==> config.mk <==
export PLATFORM = ihp-sg13g2
export DESIGN_NAME = instr_mem_loader
export DESIGN_NICKNAME = d
export VERILOG_FILES = /design/src/rtl/instr_mem_loader.sv
export SDC_FILE = /design/constraint.sdc
export NUM_CORES = 1
export LEC_CHECK = 0
export ABC_AREA = 1
export BUFFER_PORTS_ARGS = -buffer_cell sg13g2_buf_1
export CAP_MARGIN = 20
export CORE_MARGIN = 22
export CORE_UTILIZATION = 35
export DETAILED_ROUTE_END_ITERATION = 7
export SLEW_MARGIN = 40
export SYNTH_ARGS = -nofsm -noshare
export SYNTH_HDL_FRONTEND = slang
export SYNTH_SLANG_ARGS = --single-unit
==> constraint.sdc <==
create_clock -name clk -period 3.3 [get_ports clk]
set_input_delay 0.165 -clock clk [delete_from_list [all_inputs] [get_ports clk]]
set_output_delay 0.165 -clock clk [all_outputs]
set_load 0.005 [all_outputs]
==> src/rtl/instr_mem_loader.sv <==
// -----------------------------------------------------------------------------
// instr_mem_loader
//   Synchronous instruction memory (2**ADDR_W x DATA_W) with a word-by-word
//   program loader and a one-cycle, stall-aware fetch port.
//
//   Optional feature macro: IMEM_BOOT_CLEAR_EN
//     defined   - reset enters CLEAR and fills every word with NOP_WORD
//     undefined - reset goes straight to IDLE, memory keeps its contents
//
//   Ports
//     clk          single clock, posedge
//     rst          synchronous active-high reset
//     fetch_req    fetch request from the core (honoured only in RUN)
//     pc_in        fetch address, sampled with fetch_req
//     stall        holds data_out / data_valid
//     data_out     registered fetched instruction
//     data_valid   data_out holds a fresh fetch result
//     load_start   pulse; (re)starts loading at address 0
//     load_valid   load_data is valid this cycle
//     load_data    word to write
//     load_last    marks the final word (qualified by load_valid)
//     load_done    one-cycle pulse after the final load write
//     busy         high in CLEAR and LOAD
//     ready        high in RUN
// -----------------------------------------------------------------------------
module instr_mem_loader #(
  parameter int unsigned       DATA_W   = 16,
  parameter int unsigned       ADDR_W   = 6,
  parameter logic [DATA_W-1:0] NOP_WORD = {DATA_W{1'b0}}
) (
  input  logic              clk,
  input  logic              rst,
  input  logic              fetch_req,
  input  logic [ADDR_W-1:0] pc_in,
  input  logic              stall,
  output logic [DATA_W-1:0] data_out,
  output logic              data_valid,
  input  logic              load_start,
  input  logic              load_valid,
  input  logic [DATA_W-1:0] load_data,
  input  logic              load_last,
  output logic              load_done,
  output logic              busy,
  output logic              ready
);

  // state    | meaning
  // ST_CLEAR | boot clear: write NOP_WORD to every address, one per cycle
  // ST_IDLE  | no program present; fetches ignored
  // ST_LOAD  | host writes words at load_addr, one per load_valid
  // ST_RUN   | program present; fetches honoured
  typedef enum logic [1:0] {
    ST_CLEAR = 2'd0,
    ST_IDLE  = 2'd1,
    ST_LOAD  = 2'd2,
    ST_RUN   = 2'd3
  } state_e;

  localparam int unsigned DEPTH = 2 ** ADDR_W;

`ifdef IMEM_BOOT_CLEAR_EN
  localparam state_e RESET_STATE = ST_CLEAR;
`else
  localparam state_e RESET_STATE = ST_IDLE;
`endif

  state_e              state_q, state_d;
  logic [ADDR_W-1:0]   load_addr_q, load_addr_d;
  logic [DATA_W-1:0]   data_out_q, data_out_d;
  logic                data_valid_q, data_valid_d;
  logic                load_done_q, load_done_d;

  logic [DATA_W-1:0]   mem_q [DEPTH];
  logic                mem_we;
  logic [ADDR_W-1:0]   mem_waddr;
  logic [DATA_W-1:0]   mem_wdata;

  logic                addr_last;

  // load_addr doubles as the clear pointer, so the same terminal compare ends
  // both the clear sweep and a load that fills the whole memory.
  assign addr_last = (load_addr_q == {ADDR_W{1'b1}});

  // State register
  always_ff @(posedge clk) begin
    if (rst) begin
      state_q <= RESET_STATE;
    end else begin
      state_q <= state_d;
    end
  end

  // Next-state logic
  always_comb begin
    state_d = state_q;
    case (state_q)
`ifdef IMEM_BOOT_CLEAR_EN
      ST_CLEAR: begin
        // load_start deliberately ignored until the sweep finishes
        if (addr_last) state_d = ST_IDLE;
      end
`endif
      ST_IDLE: begin
        if (load_start) state_d = ST_LOAD;
      end
      ST_LOAD: begin
        if (load_start) begin
          state_d = ST_LOAD;
        end else if (load_valid && (load_last || addr_last)) begin
          state_d = ST_RUN;
        end
      end
      ST_RUN: begin
        if (load_start) state_d = ST_LOAD;
      end
      default: state_d = ST_IDLE;
    endcase
  end

  // Output / datapath logic
  always_comb begin
    busy         = 1'b0;
    ready        = 1'b0;
    load_addr_d  = load_addr_q;
    data_out_d   = data_out_q;
    data_valid_d = 1'b0;
    load_done_d  = 1'b0;
    mem_we       = 1'b0;
    mem_waddr    = load_addr_q;
    mem_wdata    = (state_q == ST_CLEAR) ? NOP_WORD : load_data;

    case (state_q)
`ifdef IMEM_BOOT_CLEAR_EN
      ST_CLEAR: begin
        busy        = 1'b1;
        mem_we      = 1'b1;
        load_addr_d = load_addr_q + ADDR_W'(1);  // wraps to 0 for the load
      end
`endif
      ST_IDLE: begin
        if (load_start) load_addr_d = '0;
      end
      ST_LOAD: begin
        busy = 1'b1;
        // A restart takes priority and drops a coincident write.
        if (load_start) begin
          load_addr_d = '0;
        end else if (load_valid) begin
          mem_we      = 1'b1;
          load_addr_d = load_addr_q + ADDR_W'(1);
          load_done_d = load_last || addr_last;
        end
      end
      ST_RUN: begin
        ready = 1'b1;
        if (load_start) begin
          load_addr_d = '0;
        end else if (stall) begin
          data_valid_d = data_valid_q;
        end else if (fetch_req) begin
          data_out_d   = mem_q[pc_in];
          data_valid_d = 1'b1;
        end
      end
      default: ;
    endcase
  end

  always_ff @(posedge clk) begin
    if (rst) begin
      load_addr_q  <= '0;
      data_out_q   <= '0;
      data_valid_q <= 1'b0;
      load_done_q  <= 1'b0;
    end else begin
      load_addr_q  <= load_addr_d;
      data_out_q   <= data_out_d;
      data_valid_q <= data_valid_d;
      load_done_q  <= load_done_d;
    end
  end

  // Storage has no reset; rst only blocks writes so it overrides a
  // coincident load_valid.
  always_ff @(posedge clk) begin
    if (mem_we && !rst) begin
      mem_q[mem_waddr] <= mem_wdata;
    end
  end

  assign data_out   = data_out_q;
  assign data_valid = data_valid_q;
  assign load_done  = load_done_q;

endmodule
==> reports/results.ini <==
[run_status]
status=finished with violations
violations=fanout limit

[worst_setup_path]
crit_path_top_delay_cell=nor2_1
critical-path-top-delay-family=simple AND/OR/NAND/NOR gates
path_class=flip-flop to flip-flop
rrSetupSlack_ns=0.88
end_kind=flip-flop
cp.required_ns=3.57
cp_num_buf_inv=5
max_stage_delay_ns=0.60
rr_worst_depth=11
critical_path.most_common_cell=buf_1
cp_data_arrival_time_ns=2.69
path_cells=nor2b_2 > nand2_2 > nor3_2 > inv_2 > nor2_1 > buf_2 > nand2_1 > buf_1 > buf_1 > buf_1 > o21ai_1
worstPathMaxFanout=8
r2r-start=state_q[1]
worstReg2RegEnd=mem_q[63][15]
startpoint_type=flip-flop

[clock_tree]
cts_tree=built
clock-sinks=1050
holdBufCountCts=7
cts_setup_buffers=0
cts-resized-gates=0
cts-root-buf=buf_16
clkTransAtPathRegs_ns=0.02
clock_path_buffers=4
clock_latency_ns=0.43
htree_levels=5
cts_buffers=181

[synth]
syn_area_per_cell_sq_um=16.3
netlist_instances=6135
ys_warn_count=1
synthDistinctLibCells=24
ys_ff_latch=1050
ys_seq_area_share_pct=51.4
synth_area_sq_um=100000

[floorplanning]
io_pins=49
die_area_sq_um=335000
taps=0
start_util_pct=35.1
die_y_um=579
core_sq_um=285000
die-width_um=579
rows=141

[pwr]
p_per_area_nw_per_um2=279
leakagePower_nw=11400
ir_drop_uv=13400

[drt]
drc=0
top_layer=Metal5
first_pass_iters=5
drtIter0Drc=2549
wl_metal3_um=104000
wl_metal2_um=106000
vias=44800
wl_per_cell_um=28.6
viasPerCell=5.87
wl_metal4_um=8530
finalWirelength_um=218000
drtAntennaViolNets=0

[hold_path]
hold_path_class=input pin to flip-flop
min_path_cells=3
min-delay-start=load_data[9]
hold_path_end=mem_q[32][9]

[cells_and_area]
regArea_sq_um=51400
layout-drive-gt1-share_pct=3.93
multiInputGateArea_sq_um=35700
nets=7661
area_growth_pct=10.9
diodes=0
mostFrequentLayoutCells=nand2_1 (1659), o21ai_1 (1146), dfrbpq_1 (1050), tiehi (1050), buf_1 (834)
fillCellCount=17800
fin_area_sq_um=111000
final_common_cell=nand2_1

[timing]
rsz0062_at_grt=no
setup_tns_ns=0
drv_fanout=1
tightest_slew_ns=0.829
fmax_mhz=413
finClkSkew_ns=0.0225
slew_headroom_pct=66.9
min_period_ns=2.42
drv_slew=0
setup_viol=0
fin_worst_hold_slack_ns=0.136
period_share_pct=73.3
final_hold_viol_count=0

[place]
dp_hpwl_um=167000
gp_congestion=0.504
dpl_cell_area_sq_um=102000
numPortBuffers=48

[global_route]
grt_max_degree=17
grt_pass1_vias=44300
grt_pass1_wl_um=325000
antenna_found_initial=1
gr-usage-all-layers_pct=8.23
grt.overflow.total=0

[job]
drv_cap=0

[Yosys cell counts]
cell | instances | share of area [%]
nand2_1 | 1659 | 12
o21ai_1 | 1146 | 10
dfrbpq_1 | 1050 | 51
nand3_1 | 683 | 6.2
nand2b_1 | 318 | 2.9
inv_1 | 192 | 1.0
a21oi_1 | 163 | 1.5
buf_8 | 155 | 3.7
buf_1 | 137 | 0.99
nor2_1 | 136 | 0.99
buf_4 | 128 | 1.9
buf_2 | 113 | 1.0
buf_16 | 96 | 4.3
nand3b_1 | 54 | 0.69
nand2_2 | 50 | 0.54
nor3_1 | 20 | 0.18
nor2b_1 | 19 | 0.17
nor3_2 | 4 | 0.065
and2_1 | 3 | 0.027
inv_2 | 3 | 0.022
nor2b_2 | 3 | 0.038
a22oi_1 | 1 | 0.011
nor2_2 | 1 | 0.011
tiehi | 1 | 0.0072
[state kept, by name, indices dropped and copies added (netlist names)]
signal and flops:
load_done 1, state_q 2, load_addr_q 6, mem_q 1024, data_valid 1, data_out 16
[final cells by class]
type | count | area share, %
Clock buffer | 186 | 7.60
Tie cell | 1050 | 6.86
Inverter | 195 | 0.961
Timing Repair Buffer | 894 | 6.08
Multi-Input combinational cell | 4260 | 32.2
Sequential cell | 1050 | 46.3
[through the flow]
step / util [%] / setup slack (ns) / std cells / power (mW)
global placement: 36.0 / 0.732 / 7442 / 18.8
detailed placement: 36.0 / 0.712 / 7442 / 18.8
CTS: 39.0 / 0.811 / 7635 / 30.9
global route: 39.0 / 0.633 / 7635 / 31.6
finish: 39.0 / 0.880 / 7635 / 31.0
floorplan: - / 2.06 / 7184 / 18.3
[worst max-delay path by stage]
stage               startpoint             to  slack [ns]  depth (start not counted)
detailed placement    pc_in[2]   data_out[15]        0.71                         17
floorplan           state_q[1]  mem_q[57][15]        2.06                         10
finish              state_q[1]  mem_q[63][15]        0.88                         11
global route        state_q[1]  mem_q[63][15]        0.63                         11
CTS                 state_q[1]  mem_q[63][15]        0.81                         11
global placement      pc_in[2]    data_out[2]        0.73                         16
[where the power goes]
group          internal [mW]  total [mW]  switching, mW
registers               17.3        17.3         0.0171
clock network           8.20        12.3           4.06
logic                  0.328        1.37           1.04
[worst register-to-register path, delay by kind of cell, from the launching register on]
| kind | cells | stage delay (ns) |
|---|---|---|
| buf+inv | 5 | 0.86 |
| compound gates | 1 | 0.13 |
| simple gates | 5 | 1.09 |
| flops | 1 | 0.20 |
[layer usage]
layer,global-route usage (%),vias up
Metal4,0.201,23
Metal2,18.8,20800
Metal5,0,-
Metal3,14.3,1157
Metal1,-,22900
[kinds of logic after synthesis]
| group | share of synthesized area, % |
|---|---|
| compound gates | 11.9 |
| buf+inv | 12.9 |
| flops | 51.4 |
| other cells | 0.00725 |
| simple gates | 23.8 |
(Power assumes the default switching activity.)
